--- config.mk ---
export PLATFORM = asap7
export DESIGN_NAME = parity_stream_gc
export DESIGN_NICKNAME = d
export VERILOG_FILES = /design/src/rtl/parity_stream_gc.sv
export SDC_FILE = /design/constraint.sdc
export NUM_CORES = 1
export LEC_CHECK = 0
export BUFFER_PORTS_ARGS = -buffer_cell BUFx3_ASAP7_75t_R
export CAP_MARGIN = 20
export CORE_ASPECT_RATIO = 1.1
export CORE_MARGIN = 1
export CORE_UTILIZATION = 57
export CORNER = BC
export CTS_BUF_LIST = BUFx4_ASAP7_75t_R BUFx8_ASAP7_75t_R
export CTS_CLUSTER_SIZE = 25
export DETAILED_ROUTE_END_ITERATION = 10
export GPL_TIMING_DRIVEN = 0
export PLACE_DENSITY = 0.85
export SYNTH_ARGS = -nofsm -noshare
export SYNTH_HDL_FRONTEND = slang
export SYNTH_SLANG_ARGS = --single-unit
--- constraint.sdc ---
# times in ps, capacitances in fF
create_clock -name clk -period 230 [get_ports clk]
set_input_delay 46 -clock clk [delete_from_list [all_inputs] [get_ports clk]]
set_output_delay 46 -clock clk [all_outputs]
set_load 0.5 [all_outputs]
--- src/rtl/parity_stream_gc.sv ---
// parity_stream_gc: streaming parity generator/checker.
// Each accepted word gets a generated parity bit and a mismatch flag.
// Words pass through a head/skid pair so in_ready can stay registered.
// Error statistics are a sticky flag and a saturating counter.
module parity_stream_gc #(
  parameter int DATA_W = 8,
  parameter int CNT_W  = 8
) (
  input  logic              clk,
  input  logic              rst_n,
  input  logic              odd_mode,
  input  logic              in_valid,
  output logic              in_ready,
  input  logic [DATA_W-1:0] in_data,
  input  logic              in_parity,
  output logic              out_valid,
  input  logic              out_ready,
  output logic [DATA_W-1:0] out_data,
  output logic              out_parity,
  output logic              out_error,
  output logic              err_sticky,
  output logic [CNT_W-1:0]  err_count,
  input  logic              clr_err
);

  localparam logic [CNT_W-1:0] CNT_MAX = {CNT_W{1'b1}};

  // Reduction XOR of a data word (even parity of the bits themselves).
  function automatic logic parity_f(input logic [DATA_W-1:0] d);
    return ^d;
  endfunction

  // Head (output) register and skid register, current and next.
  logic              head_valid_r, head_valid_s;
  logic [DATA_W-1:0] head_data_r,  head_data_s;
  logic              head_par_r,   head_par_s;
  logic              head_err_r,   head_err_s;
  logic              skid_valid_r, skid_valid_s;
  logic [DATA_W-1:0] skid_data_r,  skid_data_s;
  logic              skid_par_r,   skid_par_s;
  logic              skid_err_r,   skid_err_s;
  logic              in_ready_r;
  logic              sticky_r,     sticky_s;
  logic [CNT_W-1:0]  cnt_r,        cnt_s;

  logic accept_s;
  logic send_s;
  logic new_par_s;
  logic new_err_s;

  // Handshake qualifiers and parity of the word being offered.
  always_comb begin
    accept_s  = in_valid & in_ready_r;
    send_s    = head_valid_r & out_ready;
    new_par_s = parity_f(in_data) ^ odd_mode;
    new_err_s = in_parity ^ new_par_s;
  end

  // Next state of the head/skid pair; at most one of accept-into-skid or
  // skid-to-head can happen since accept needs the skid to be empty.
  always_comb begin
    head_valid_s = head_valid_r;
    head_data_s  = head_data_r;
    head_par_s   = head_par_r;
    head_err_s   = head_err_r;
    skid_valid_s = skid_valid_r;
    skid_data_s  = skid_data_r;
    skid_par_s   = skid_par_r;
    skid_err_s   = skid_err_r;
    if (send_s && skid_valid_r) begin
      head_valid_s = 1'b1;
      head_data_s  = skid_data_r;
      head_par_s   = skid_par_r;
      head_err_s   = skid_err_r;
      skid_valid_s = 1'b0;
    end else if (accept_s && (!head_valid_r || send_s)) begin
      head_valid_s = 1'b1;
      head_data_s  = in_data;
      head_par_s   = new_par_s;
      head_err_s   = new_err_s;
    end else if (accept_s) begin
      skid_valid_s = 1'b1;
      skid_data_s  = in_data;
      skid_par_s   = new_par_s;
      skid_err_s   = new_err_s;
    end else if (send_s) begin
      head_valid_s = 1'b0;
    end else begin
      head_valid_s = head_valid_r;
    end
  end

  // Error statistics; a new error word wins over a simultaneous clear.
  always_comb begin
    sticky_s = sticky_r;
    cnt_s    = cnt_r;
    if (accept_s && new_err_s) begin
      sticky_s = 1'b1;
      if (clr_err) begin
        cnt_s = CNT_W'(1);
      end else if (cnt_r == CNT_MAX) begin
        cnt_s = cnt_r;
      end else begin
        cnt_s = cnt_r + CNT_W'(1);
      end
    end else if (clr_err) begin
      sticky_s = 1'b0;
      cnt_s    = '0;
    end else begin
      sticky_s = sticky_r;
    end
  end

  // State registers; in_ready mirrors the next skid occupancy.
  always_ff @(posedge clk or negedge rst_n) begin
    if (!rst_n) begin
      head_valid_r <= 1'b0;
      head_data_r  <= '0;
      head_par_r   <= 1'b0;
      head_err_r   <= 1'b0;
      skid_valid_r <= 1'b0;
      skid_data_r  <= '0;
      skid_par_r   <= 1'b0;
      skid_err_r   <= 1'b0;
      in_ready_r   <= 1'b1;
      sticky_r     <= 1'b0;
      cnt_r        <= '0;
    end else begin
      head_valid_r <= head_valid_s;
      head_data_r  <= head_data_s;
      head_par_r   <= head_par_s;
      head_err_r   <= head_err_s;
      skid_valid_r <= skid_valid_s;
      skid_data_r  <= skid_data_s;
      skid_par_r   <= skid_par_s;
      skid_err_r   <= skid_err_s;
      in_ready_r   <= ~skid_valid_s;
      sticky_r     <= sticky_s;
      cnt_r        <= cnt_s;
    end
  end

  assign in_ready   = in_ready_r;
  assign out_valid  = head_valid_r;
  assign out_data   = head_data_r;
  assign out_parity = head_par_r;
  assign out_error  = head_err_r;
  assign err_sticky = sticky_r;
  assign err_count  = cnt_r;

endmodule

--- asap7_excerpts/config.mk ---
# Some lines of asap7/config.mk
# The design's config.mk overrides what is set with ?=.
export DONT_USE_CELLS          = *x1p*_ASAP7* *xp*_ASAP7*
export DONT_USE_CELLS          += SDF* ICG*
export MIN_ROUTING_LAYER       ?= M2
export MIN_CLK_ROUTING_LAYER   ?= M4
export MAX_ROUTING_LAYER       ?= M7
--- asap7_excerpts/tech.lef ---
# Some lines of asap7/lef/asap7_tech_1x_201209.lef
LAYER M2
  TYPE ROUTING ;
  DIRECTION HORIZONTAL ;
  WIDTH 0.018 ;
  PITCH 0.045 0.036 ;
END M2
LAYER M3
  TYPE ROUTING ;
  DIRECTION VERTICAL ;
  PITCH 0.036 ;
  WIDTH 0.018 ;
END M3
LAYER M4
  TYPE ROUTING ;
  DIRECTION HORIZONTAL ;
  PITCH 0.048 ;
  WIDTH 0.024 ;
END M4
LAYER M5
  TYPE ROUTING ;
  DIRECTION VERTICAL ;
  PITCH 0.048 ;
  WIDTH 0.024 ;
END M5
LAYER M6
  TYPE ROUTING ;
  DIRECTION HORIZONTAL ;
  PITCH 0.064 ;
  WIDTH 0.032 ;
END M6
LAYER M7
  TYPE ROUTING ;
  DIRECTION VERTICAL ;
  PITCH 0.064 ;
  WIDTH 0.032 ;
  TYPE ROUTING ;
  DIRECTION VERTICAL ;
END M7
# Some lines of asap7/lef/asap7sc7p5t_28_R_1x_220121a.lef
SITE asap7sc7p5t
  CLASS CORE ;
  SIZE 0.054 BY 0.270 ;
END asap7sc7p5t
--- asap7_excerpts/setRC.tcl ---
# Some lines of asap7/setRC.tcl
# Resistance in kohm and capacitance in fF, per um of wire. Final timing uses extracted values instead.
set_layer_rc -layer M2 -resistance 4.62311E-02 -capacitance 1.84542E-01
set_layer_rc -layer M3 -resistance 3.63251E-02 -capacitance 1.53955E-01
set_layer_rc -layer M4 -resistance 2.03083E-02 -capacitance 1.89434E-01
set_layer_rc -layer M5 -resistance 1.93005E-02 -capacitance 1.71593E-01
set_layer_rc -layer M6 -resistance 1.18619E-02 -capacitance 1.76146E-01
set_layer_rc -layer M7 -resistance 1.25311E-02 -capacitance 1.47030E-01
set_wire_rc -signal -resistance 3.23151E-02 -capacitance 1.73323E-01
set_wire_rc -clock -resistance 5.13971E-02 -capacitance 1.44549E-01
--- asap7_excerpts/cells.lib ---
/* Excerpt of the cell library that the flow read, with its values unchanged. Cells: for some kinds
   of gate, the type with the most instances after synthesis (run 1). Some cells of the worst setup
   path after layout (run 1) are included. Some of that path's arcs have their delay table, with
   only the index points near the path's slews and loads. Further tables are examples, with their
   first few index points only. All files have the units and conditions of the first. Other cells,
   attributes and tables are omitted. */
/* asap7/lib/NLDM/asap7sc7p5t_AO_RVT_FF_nldm_211120.lib.gz */
library (asap7sc7p5t_AO_RVT_FF_nldm_211120) {
  delay_model : table_lookup;
  capacitive_load_unit (1,ff);
  leakage_power_unit : "1pW";
  time_unit : "1ps";
  voltage_unit : "1V";
  nom_temperature : 0;
  nom_voltage : 0.77;
  operating_conditions (PVT_0P77V_0C) {
    process : 1;
    temperature : 0;
    voltage : 0.77;
  }
  cell (AO21x1_ASAP7_75t_R) {
    area : 0.08748;
    leakage_power () {
      value : 82.0151;
    }
    pin (Y) {
      direction : output;
      function : "(A1 * A2) + (B)";
    }
    pin (A1) {
      direction : input;
      capacitance : 0.620008;
    }
    pin (A2) {
      direction : input;
      capacitance : 0.634173;
    }
    pin (B) {
      direction : input;
      capacitance : 0.634463;
    }
  }
}
/* asap7/lib/NLDM/asap7sc7p5t_INVBUF_RVT_FF_nldm_220122.lib.gz */
library (asap7sc7p5t_INVBUF_RVT_FF_nldm_211120) {
  cell (INVx1_ASAP7_75t_R) {
    area : 0.04374;
    leakage_power () {
      value : 32.6162;
    }
    pin (Y) {
      direction : output;
      function : "!A";
    }
    pin (A) {
      direction : input;
      capacitance : 0.683716;
    }
  }
}
/* asap7/lib/NLDM/asap7sc7p5t_SIMPLE_RVT_FF_nldm_211120.lib.gz */
library (asap7sc7p5t_SIMPLE_RVT_FF_nldm_250407) {
  lu_table_template (delay_template_7x7) {
    variable_1 : input_net_transition;
    variable_2 : total_output_net_capacitance;
  }
  power_lut_template (power_template_7x7) {
    variable_1 : input_transition_time;
    variable_2 : total_output_net_capacitance;
  }
  cell (AND3x1_ASAP7_75t_R) {
    area : 0.08748;
    pin (Y) {
      direction : output;
      function : "(A * B * C)";
      timing () {
        related_pin : "B";
        timing_sense : positive_unate;
        timing_type : combinational;
        cell_rise (delay_template_7x7) {
          index_1 ("10, 20, 40");
          index_2 ("0.72, 1.44, 2.88");
          values ( \
            "17.7186, 20.3156, 24.7689", \
            "19.5793, 22.1907, 26.653", \
            "22.2795, 24.9614, 29.5257" \
          );
        }
      }
    }
    pin (A) {
      direction : input;
      capacitance : 0.653322;
    }
    pin (B) {
      direction : input;
      capacitance : 0.612447;
    }
    pin (C) {
      direction : input;
      capacitance : 0.645417;
    }
  }
  cell (AND5x1_ASAP7_75t_R) {
    area : 0.11664;
    pin (Y) {
      direction : output;
      function : "(A * B * C * D * E)";
      timing () {
        related_pin : "E";
        timing_sense : positive_unate;
        timing_type : combinational;
        cell_fall (delay_template_7x7) {
          index_1 ("10, 20, 40");
          index_2 ("5.76, 11.52");
          values ( \
            "30.6769, 44.174", \
            "34.0795, 47.5632", \
            "39.9215, 53.4149" \
          );
        }
      }
    }
    pin (A) {
      direction : input;
      capacitance : 0.565781;
    }
    pin (B) {
      direction : input;
      capacitance : 0.521039;
    }
    pin (C) {
      direction : input;
      capacitance : 0.519626;
    }
    pin (D) {
      direction : input;
      capacitance : 0.519304;
    }
    pin (E) {
      direction : input;
      capacitance : 0.560405;
    }
  }
  cell (NAND2x1_ASAP7_75t_R) {
    area : 0.08748;
    cell_leakage_power : 73.0228;
    leakage_power () {
      value : 73.0228;
    }
    pin (Y) {
      direction : output;
      function : "(!A) + (!B)";
      timing () {
        related_pin : "B";
        timing_sense : negative_unate;
        timing_type : combinational;
        cell_rise (delay_template_7x7) {
          index_1 ("10, 20, 40");
          index_2 ("0.72, 1.44");
          values ( \
            "7.80387, 9.91639", \
            "10.0462, 12.84", \
            "13.3297, 16.99" \
          );
        }
      }
    }
    pin (A) {
      direction : input;
      capacitance : 1.07898;
    }
    pin (B) {
      direction : input;
      capacitance : 1.08055;
    }
  }
  cell (NOR2x1_ASAP7_75t_R) {
    area : 0.08748;
    cell_leakage_power : 45.8729;
    leakage_power () {
      value : 45.8729;
    }
    pin (Y) {
      direction : output;
      function : "(!A * !B)";
      internal_power () {
        related_pin : "B";
        rise_power (power_template_7x7) {
          index_1 ("5, 10");
          index_2 ("0.72, 1.44");
          values ( \
            "0.582777, 0.596245", \
            "0.567803, 0.578972" \
          );
        }
      }
    }
    pin (A) {
      direction : input;
      capacitance : 1.08944;
    }
    pin (B) {
      direction : input;
      capacitance : 1.10419;
    }
  }
  cell (OR3x1_ASAP7_75t_R) {
    area : 0.08748;
    pin (Y) {
      direction : output;
      function : "(A) + (B) + (C)";
      timing () {
        related_pin : "C";
        timing_sense : positive_unate;
        timing_type : combinational;
        cell_fall (delay_template_7x7) {
          index_1 ("5, 10, 20, 40");
          index_2 ("1.44, 2.88, 5.76");
          values ( \
            "22.3152, 26.5745, 33.9556", \
            "23.1986, 27.4568, 34.8433", \
            "24.8895, 29.1497, 36.5426", \
            "27.5249, 31.9081, 39.4055" \
          );
        }
      }
    }
    pin (A) {
      direction : input;
      capacitance : 0.653695;
    }
    pin (B) {
      direction : input;
      capacitance : 0.613187;
    }
    pin (C) {
      direction : input;
      capacitance : 0.646268;
    }
  }
  cell (OR4x1_ASAP7_75t_R) {
    area : 0.10206;
    pin (Y) {
      direction : output;
      function : "(A) + (B) + (C) + (D)";
      timing () {
        related_pin : "B";
        timing_sense : positive_unate;
        timing_type : combinational;
        cell_fall (delay_template_7x7) {
          index_1 ("20, 40");
          index_2 ("0.72, 1.44, 2.88, 5.76");
          values ( \
            "26.8262, 29.6945, 34.3977, 42.3257", \
            "30.6761, 33.656, 38.4304, 46.4657" \
          );
        }
      }
    }
    pin (A) {
      direction : input;
      capacitance : 0.65693;
    }
    pin (B) {
      direction : input;
      capacitance : 0.613645;
    }
    pin (C) {
      direction : input;
      capacitance : 0.612334;
    }
    pin (D) {
      direction : input;
      capacitance : 0.630443;
    }
  }
}
/* asap7/lib/NLDM/asap7sc7p5t_SEQ_RVT_FF_nldm_220123.lib */
library (asap7sc7p5t_SEQ_RVT_FF_nldm_220123) {
  lu_table_template (delay_template_7x7) {
    variable_1 : input_net_transition;
    variable_2 : total_output_net_capacitance;
  }
  power_lut_template (passive_power_template_7x1) {
    variable_1 : input_transition_time;
  }
  cell (DFFASRHQNx1_ASAP7_75t_R) {
    area : 0.37908;
    leakage_power () {
      value : 190.671;
    }
    pin (QN) {
      direction : output;
      function : "IQN";
      timing () {
        related_pin : "CLK";
        timing_sense : non_unate;
        timing_type : rising_edge;
        cell_fall (delay_template_7x7) {
          index_1 ("10, 20, 40");
          index_2 ("1.44, 2.88, 5.76");
          values ( \
            "41.9779, 48.2945, 57.9249", \
            "44.7739, 51.0991, 60.73", \
            "48.9207, 55.2367, 64.8754" \
          );
        }
      }
    }
    pin (CLK) {
      direction : input;
      capacitance : 0.503152;
      internal_power () {
        when : "(!D * !RESETN * !SETN * !QN)";
        rise_power (passive_power_template_7x1) {
          index_1 ("5, 10");
          values ( \
            "0.3345, 0.32966" \
          );
        }
      }
    }
    pin (D) {
      direction : input;
      capacitance : 0.623429;
    }
    pin (RESETN) {
      direction : input;
      capacitance : 0.802909;
    }
    pin (SETN) {
      direction : input;
      capacitance : 1.16446;
    }
    ff (IQN,IQNN) {
      clear : "!SETN";
      clocked_on : "CLK";
      next_state : "!D";
      preset : "!RESETN";
    }
  }
}
The excerpt's cells in the synthesized netlist (run 1)

Cells by type:

| cell                          | count | area of all instances (sq um) |
|---|---|---|
| DFFASRHQNx1                   | 32    | 12.131 |
| INVx1                         | 27    | 1.181 |
| NOR2x1                        | 22    | 1.925 |
| AO21x1                        | 16    | 1.400 |
| NAND2x1                       | 8     | 0.700 |
| AND3x1                        | 6     | 0.525 |
| OR3x1                         | 3     | 0.262 |
| AND5x1                        | 1     | 0.117 |
| OR4x1                         | 1     | 0.102 |
| types not in the excerpt (21) | 48    | 6.036 |
| all cells                     | 164   | 24.378 |

Slew, load and delay along the final worst setup path (run 1)

Loads are pin plus wire capacitance. Wire resistance can move a delay away from a plain table lookup.

Path kind: register -> register
Clock arrival at the launching flip-flop: 40.6 ps

Arcs:

| cell        | pins    | edges      | input wire delay (ps) | input transition (ps) | load capacitance (fF) | arc delay (ps) | output arrival (ps) |
|---|---|---|---|---|---|---|---|
| DFFASRHQNx1 | CLK->QN | rise->fall | 0.0                   | 15.2                  | 2.65                  | 48.6           | 89.2 |
| OR4x1       | B->Y    | fall->fall | 0.3                   | 26.1                  | 1.55                  | 31.2           | 120.7 |
| OR3x1       | C->Y    | fall->fall | 0.1                   | 14.6                  | 2.99                  | 28.4           | 149.2 |
| OR3x1       | C->Y    | fall->fall | 0.2                   | 20.5                  | 3.95                  | 31.7           | 181.1 |
| AND5x1      | E->Y    | fall->fall | 0.5                   | 25.6                  | 1.89                  | 26.6           | 208.2 |
| NAND2x1     | B->Y    | fall->rise | 0.1                   | 12.7                  | 0.69                  | 8.3            | 216.6 |
| AND3x1      | B->Y    | rise->rise | 0.1                   | 10.7                  | 0.70                  | 17.8           | 234.4 |

Data arrival time: 234.5 ps
Required time: 259.1 ps
Setup slack: 24.6 ps

==> results of run 1 <==
-- logic make-up after synthesis --
family / Yosys count / synth area share, %
buffers and inverters: 33 / 6.938
XOR/XNOR: 10 / 6.878
AND/OR/NAND/NOR: 55 / 20.87
flip-flops: 32 / 49.76
AO/OA/AOI/OAI: 33 / 15.37
other: 1 / 0.1794
-- synthesized netlist by cell type, drive strengths merged (2+ instances only) --
cell / n / area [um2]
NOR2: 22 / 1.925
OR2: 4 / 0.3499
AND3: 7 / 0.6269
NAND2: 8 / 0.6998
OR3: 4 / 0.3645
AOI21: 2 / 0.2333
AND2: 2 / 0.2624
XNOR2: 9 / 1.502
INV: 27 / 1.181
OAI22: 2 / 0.2916
OR4: 2 / 0.2187
BUF: 6 / 0.5103
AO21: 16 / 1.400
AO221: 10 / 1.487
DFFASRHQN: 32 / 12.13
AND4: 5 / 0.5249
-- power by group --
part           internal [mW]  switching, mW  total (mW)
Combinational          0.203          0.181       0.385
Sequential             0.306         0.0548       0.361
Clock                 0.0658         0.0726       0.138
-- state kept, by name, summed over array words and instances (netlist names) --
name / flops
out_error: 1
skid_data_r: 8
skid_par_r: 1
in_ready: 1
out_data: 8
err_count: 8
out_parity: 1
skid_valid_r: 1
out_valid: 1
skid_err_r: 1
err_sticky: 1
-- cell type report --
type                       count  area [um2]
tie                           32       1.400
fill                         228       10.56
clock buffer                   6      0.6124
sequential                    32       12.13
multi-input combinational     98       10.51
timing repair buffer          35       3.062
clock inverter                 2      0.1312
buffer                         6      0.5103
inverter                      27       1.181
tap                           50       1.458
-- stage by stage --
step                area, um2  util (%)  total power, mW  setup slack [ps]  instances
floorplan               25.73         -           0.6318             32.30        195
finish                  31.00     74.60           0.8836             24.61        288
global route            31.00     74.60           0.9159             19.87        288
global placement        30.25     72.81           0.7446             10.94        280
CTS                     31.00     74.60           0.8868             25.01        288
detailed placement      30.25     72.81           0.7496             10.17        280
-- metal layers --
metal / track usage (%) / wire length (um) / share of wire, % / vias up
M6: 0 / 0 / 0 / 0
M1: - / - / - / 649
M3: 16.31 / 222 / 50 / 121
M2: 16.64 / 148 / 34 / 945
M5: 3.421 / 18 / 4.1 / 0
M7: 0 / 0 / 0 / -
M4: 3.364 / 52 / 12 / 23
-- path summary, 6_finish.rpt --
check / cells past startpoint / endpoint / slack [ps]
max: 6 / err_count[3] / 25
min: 1 / err_count[7] / 10
max reg2reg: 6 / err_count[3] / 25
min reg2reg: 1 / err_count[7] / 44
max in group asynchronous: 1 / in_ready / 177
min in group clk: 2 / err_count[7] / 12
==> results.cfg, run 1 <==
[run_status]
run_status = complete, no violations

[hold_path]
min_path_type = input port to async pin

[sta]
setup_tns_ps = 0
setup_viol = 0
maxSlewViolCount = 0
period_share_pct = 89.30
clock.fmax_mhz = 4869
min_period_ps = 205.4
whs_ps = 9.888
slew_headroom_pct = 75.85
rsz0062_at_grt = false
worst_pin_slew_ps = 77.26
fin_skew_ps = 1.967
finalHoldViolCount = 0

[routing]
viasPerCell = 6.035
vias = 1738
routed_wl_um = 441
wire_per_inst_um = 1.531
ant_nets = 0
drc = 0
drt_iter0_markers = 41
first_pass_iters = 4

[place]
numPortBuffers = 35
gp_congestion = 0.4972
hpwl_um = 323.8

[finish]
layout.nets = 252
area_growth_pct = 27.15
drive_gt1_share_pct = 28.57
antennaDiodeCount = 0
layout_commonest_cell = BUFx3
final_cell_mix = BUFx3 (35), DFFASRHQNx1 (32), TIEHIx1 (32)

[synthesis]
syn-mean-instance-area_um2 = 0.1486
netlist_instances = 164
synth_seq_area_share_pct = 49.76
ys_types = 30
ys_seq_elements = 32
ys_warn_count = 1
async_reset_ff_share_pct = 100.0
synth_ff_type = DFFASRHQNx1
syn_area_um2 = 24.38

[clock_tree]
post_cts.repair.setup_buffers = 0
clkLatencyLatePin_ps = 41
cts_root_buf = BUFx4
cts_tree = built
htreeDepth = 2
clockBufferDepth = 2
cts.repair.resized = 0
cts_made_buffers = 5
postCtsHoldBufs = 0
clk_pin_slew_ps = 16
cts_sinks = 32

[worst_setup_path]
cp_max_fo = 5
cpMostUsedCell = OR3x1
arrival_ps = 235
r2r_start = err_count[2]
max_stage_delay_ps = 49
critPathBufInv = 0
endpoint_kind = flop
crit_required_ps = 259
path_cells = OR4x1 > OR3x1 > OR3x1 > AND5x1 > NAND2x1 > AND3x1
crit_type = flop to flop
critPathLaunchType = flop
startpoint = err_count[2]
cp_slowest_cell = DFFASRHQNx1
crit_family = simple AND/OR/NAND/NOR gates

[global_route]
grt_pass1_wl_um = 741
grt_pass1_vias = 1702
grt_util_all_layers_pct = 8.100
grt-ovfl-total = 0
grt_max_degree = 33

[floorplan]
initial_core_util_pct = 58.67
pin_count = 36
core_um2 = 41.55
die_h_um = 8.859
dieWidth_um = 8.235
die_area_um2 = 72.95
fp-row-count = 25

[power_and_ir_drop]
ir_drop_mv = 4.667
power_density_nw_per_um2 = 28510
power.leakage_nw = 14.59

[flow_run]
drv_cap = 0
Power figures use the tool's default switching activity.
==> run 2: changes to the inputs <==
Settings changed: ABC_AREA from default to 1, CORE_UTILIZATION 57 to 58.
==> run 2 against run 1 <==
Via count rose by 9.6%. Sequential cell count did not move. Cell area rose by 10%. Clock skew rose by 0.087 ps. Register-to-register slack got worse by 5 ps. Combinational power fell by 6.0%. Sequential power fell by 9.4%. Routed wire length rose by 8.6%. Critical endpoint is now err_count[4].
==> results.cfg, run 2 <==
[routing]
wirelength_m2_um = 152
drt_iter0_markers = 52
ant_nets = 0
wire_per_inst_um = 1.469
first_pass_iters = 4
drc = 0
dr_wl_m4_um = 53
routed_wl_um = 479
wl_m3_um = 246
viasPerCell = 5.844
vias = 1905

[sta]
finalHoldViolCount = 0
min_period_ps = 210.4
clock.fmax_mhz = 4753
fin_skew_ps = 2.054
worst_pin_slew_ps = 72.47
setup_viol = 0
slew_headroom_pct = 77.35
setup_tns_ps = 0
maxSlewViolCount = 0
rsz0062_at_grt = false
period_share_pct = 91.48

[synthesis]
synthTopCellsByArea = DFFASRHQNx1 (44%), INVx1 (7.0%), OAI21x1 (6.4%)
yosys.area.top_type = DFFASRHQNx1
synth_top_area_share_pct = 44.35
synth_most_common_cell = INVx1
ys_types = 20
synth_commonest_cells = INVx1 (44), DFFASRHQNx1 (32), NOR2x1 (19), AND3x1 (17), OAI21x1 (15)
synth_seq_area_share_pct = 44.35
syn_area_um2 = 27.35
synth_ff_type = DFFASRHQNx1
netlist_instances = 201
ys_seq_elements = 32
ys_warn_count = 1
syn-mean-instance-area_um2 = 0.1361
async_reset_ff_share_pct = 100.0

[worst_setup_path]
cp.depth = 7
critPathBufInv = 0
crit_required_ps = 256
r2r_start = err_count[0]
critPathLaunchType = flop
arrival_ps = 236
endpoint_kind = flop
max_stage_delay_ps = 50
path_cells = NOR2x1 > AND3x1 > AND2x2 > AND3x1 > AND2x2 > OAI21x1 > OAI21x1
cp_max_fo = 7
reg2reg_depth = 7
crit_type = flop to flop
cp_slowest_cell = DFFASRHQNx1
startpoint = err_count[0]
crit_family = simple AND/OR/NAND/NOR gates

[clock_tree]
clkLatencyLatePin_ps = 40
clockBufferDepth = 2
cts_root_buf = BUFx4
cts_sinks = 32
cts.repair.resized = 0
htreeDepth = 2
cts_tree = built
clk_pin_slew_ps = 14
post_cts.repair.setup_buffers = 0
cts_made_buffers = 5
postCtsHoldBufs = 0

[finish]
layout_commonest_cell = INVx1
layout.nets = 288
antennaDiodeCount = 0
final_util_pct = 74.94
drive_gt1_share_pct = 25.18
final_cell_mix = INVx1 (44), BUFx3 (34), DFFASRHQNx1 (32), TIEHIx1 (32), NOR2x1 (19)
area_growth_pct = 24.63
stdcell_area_um2 = 34.09

[power_and_ir_drop]
power.leakage_nw = 16.45
ir_drop_mv = 4.427
p_total_mw = 0.8484
power_density_nw_per_um2 = 24890

[hold_path]
min_path_type = input port to async pin

[place]
gp_congestion = 0.5220
dpl_cell_area_um2 = 33.20
hpwl_um = 381
numPortBuffers = 34

[floorplan]
pin_count = 36
fp-row-count = 26
die_area_um2 = 78.65
core_um2 = 45.49
initial_core_util_pct = 60.13
dieWidth_um = 8.547
die_h_um = 9.202

[global_route]
grt_max_degree = 33
grt_util_all_layers_pct = 8.289
grt_pass1_wl_um = 823
grt_pass1_vias = 1899
grt-ovfl-total = 0

[flow_run]
drv_cap = 0

[run_status]
run_status = complete, no violations
[run 2: cell count changes in the layout (fill, tap and decap cells not counted), moves of 4 or more]
| cell | change |
|---|---|
| AND2x2 | +8 |
| AND3x1 | +11 |
| AND4x1 | -4 |
| INVx1 | +17 |
| NAND2x1 | +5 |
| OAI21x1 | +15 |
| OR2x2 | -4 |
| XNOR2x1 | -4 |
| XOR2x2 | +9 |
[run 2: cells by family (layout without fill, tap and decap cells)]
| group | Yosys count | count (layout) | synth area share [%] |
|---|---|---|---|
| AND/OR/NAND/NOR | 63 | 63 | 21.48 |
| other | 1 | 32 | 0.1599 |
| buffers and inverters | 47 | 89 | 7.836 |
| flip-flops | 32 | 32 | 44.35 |
| XOR/XNOR | 12 | 12 | 7.090 |
| AO/OA/AOI/OAI | 46 | 46 | 19.08 |
[run 2: area by class of cell]
| class | instances | area (um2) |
|---|---|---|
| Multi-Input combinational cell | 121 | 13.03 |
| Timing Repair Buffer | 34 | 2.974 |
| Clock buffer | 8 | 0.8894 |
| Buffer | 2 | 0.1458 |
| Sequential cell | 32 | 12.13 |
| Inverter | 45 | 1.997 |
| Tap cell | 52 | 1.516 |
| Tie cell | 32 | 1.400 |
| Fill cell | 240 | 11.40 |
[run 2: through the flow]
stage	std cells	hold slack (ps)	setup WS (ps)
after CTS	326	12.83	19.81
after global routing	326	11.33	13.36
after floorplan	232	20.21	27.51
after detailed placement	318	38.09	-0.5948
final	326	12.48	19.59
after global placement	318	37.70	0.7494
[run 2: report_power, final]
group          switching [mW]  internal (mW)  total [mW]
Clock                  0.0671         0.0917       0.159
Sequential             0.0332          0.294       0.327
Combinational           0.190          0.172       0.362
Total                   0.291          0.558       0.848
[run 2: per-layer routing]
metal | part of all wire, % | GRT usage [%] | vias to the layer above
M7 | 0 | 0 | -
M6 | 0 | 0 | 0
M5 | 5.4 | 3.811 | 0
M4 | 11 | 3.302 | 26
M3 | 51 | 16.92 | 116
M2 | 32 | 16.57 | 1012
M1 | - | - | 751
[run 2: final timing paths]
path | endpoint | slack (ps)
worst max-delay path | err_count[4] | 20
worst min-delay path | skid_data_r[2] | 12
worst max register to register | err_count[4] | 20
worst min register to register | err_count[3] | 38
max in group asynchronous | in_ready | 186
min in group clk | skid_data_r[1] | 21
==> run 3: changes to the inputs <==
Settings changed: CTS_BUF_LIST BUFx4_ASAP7_75t_R BUFx8_ASAP7_75t_R to BUFx4_ASAP7_75t_R.
==> run 3 against run 2 <==
Worst setup slack better by 0.14 ps. Clock-buffer cell count down 1. Maximum frequency about the same. Sequential cell count unchanged. Die area unchanged. First-iteration DRC count down 5.8%. Sequential power about the same. Cell area down 0.34%.
==> results.cfg, run 3 (same netlist as run 2, synthesis figures left out) <==
[run_status]
run_status = complete, no violations

[worst_setup_path]
cp.depth = 7
crit_family = simple AND/OR/NAND/NOR gates
critPathLaunchType = flop
max_stage_delay_ps = 50
crit_type = flop to flop
endpoint_kind = flop
reg2reg_depth = 7
critPathBufInv = 0
r2r-end = err_count[4]
arrival_ps = 237
crit_required_ps = 256
cp_max_fo = 7
r2r_start = err_count[0]
endpoint = err_count[4]
rrSetupSlack_ps = 20
cp_slowest_cell = DFFASRHQNx1
path_cells = NOR2x1 > AND3x1 > AND2x2 > AND3x1 > AND2x2 > OAI21x1 > OAI21x1
startpoint = err_count[0]

[place]
hpwl_um = 381
gp_congestion = 0.5220
numPortBuffers = 34
dp_cells = 318

[finish]
drive_gt1_share_pct = 25.18
multi_input_area_um2 = 13.03
seqCellArea_um2 = 12.13
antennaDiodeCount = 0
layout_commonest_cell = INVx1
layout.nets = 288
instances_no_fill = 326
area_growth_pct = 24.20
final_cell_mix = INVx1 (44), BUFx3 (34), DFFASRHQNx1 (32), TIEHIx1 (32), NOR2x1 (19)
fill_cells = 239

[clock_tree]
post_cts.repair.setup_buffers = 0
cts.repair.resized = 0
clk_pin_slew_ps = 15
postCtsHoldBufs = 0
cts_made_buffers = 5
clockBufferDepth = 2
cts_root_buf = BUFx4
cts_sinks = 32
cts_tree = built
htreeDepth = 2
clkLatencyLatePin_ps = 40

[floorplan]
dieWidth_um = 8.547
core_um2 = 45.49
die_h_um = 9.202
die_area_um2 = 78.65
fp-row-count = 26
pin_count = 36
initial_core_util_pct = 60.13

[routing]
vias = 1870
routed_wl_um = 479
drt_iter0_markers = 49
viasPerCell = 5.736
ant_nets = 0
first_pass_iters = 4
drc = 0
wire_per_inst_um = 1.469

[power_and_ir_drop]
ir_drop_mv = 4.389
power.leakage_nw = 16.33
power_density_nw_per_um2 = 24490

[sta]
period_share_pct = 91.42
rsz0062_at_grt = false
fin_skew_ps = 2.040
setup_viol = 0
clock.fmax_mhz = 4756
slew_headroom_pct = 77.30
maxSlewViolCount = 0
whs_ps = 12.29
min_period_ps = 210.3
finalHoldViolCount = 0
setup_tns_ps = 0
worst_pin_slew_ps = 72.64

[global_route]
grt_pass1_wl_um = 817
grt_max_degree = 33
grt_pass1_vias = 1887
grt_util_all_layers_pct = 8.224
grt-ovfl-total = 0

[hold_path]
min_path_type = input port to async pin

[flow_run]
drv_cap = 0
## run 3: metrics by stage
stage	area (um2)	utilization (%)	setup WS (ps)	total power, mW
after CTS	33.97	74.68	20.17	0.8347
after floorplan	28.71	-	27.51	0.5837
after detailed placement	33.20	72.98	-0.5948	0.6931
after global placement	33.20	72.98	0.7494	0.6879
final	33.97	74.68	19.72	0.8319
after global routing	33.97	74.68	13.78	0.8625
## run 3: worst min path at each step
stage / depth (start not counted) / slack, ps / to
final: 1 / 12 / skid_data_r[2]
after global routing: 1 / 12 / out_data[2]
after CTS: 1 / 13 / out_data[2]
after detailed placement: 1 / 38 / err_count[3]
after global placement: 1 / 38 / err_count[2]
after floorplan: 0 / 20 / in_ready
## run 3: routing by layer
metal / vias to the layer above / wire length (um) / GRT usage [%]
M7: - / 0 / 0
M6: 0 / 0 / 0
M5: 0 / 27 / 3.811
M4: 26 / 51 / 3.137
M3: 107 / 245 / 16.85
M2: 986 / 155 / 16.47
M1: 751 / - / -
## run 3: cell type report
class / count / share of cell area [%]
Clock inverter: 1 / 0.1717
Clock buffer: 7 / 2.103
Multi-Input combinational cell: 121 / 38.37
Tie cell: 32 / 4.120
Timing Repair Buffer: 34 / 8.755
Tap cell: 52 / 4.464
Sequential cell: 32 / 35.71
Inverter: 45 / 5.880
Buffer: 2 / 0.4292
## run 3: worst reg2reg max path, delay by kind of cell (launching register included)
kind	cells	stage delay (ps)
flops	1	50
compound gates	2	37
simple gates	5	109
## run 3: where the power goes
part           internal [mW]  switching [mW]
Clock                 0.0737          0.0684
Combinational          0.172           0.190
Sequential             0.294          0.0333
Total                  0.540           0.292
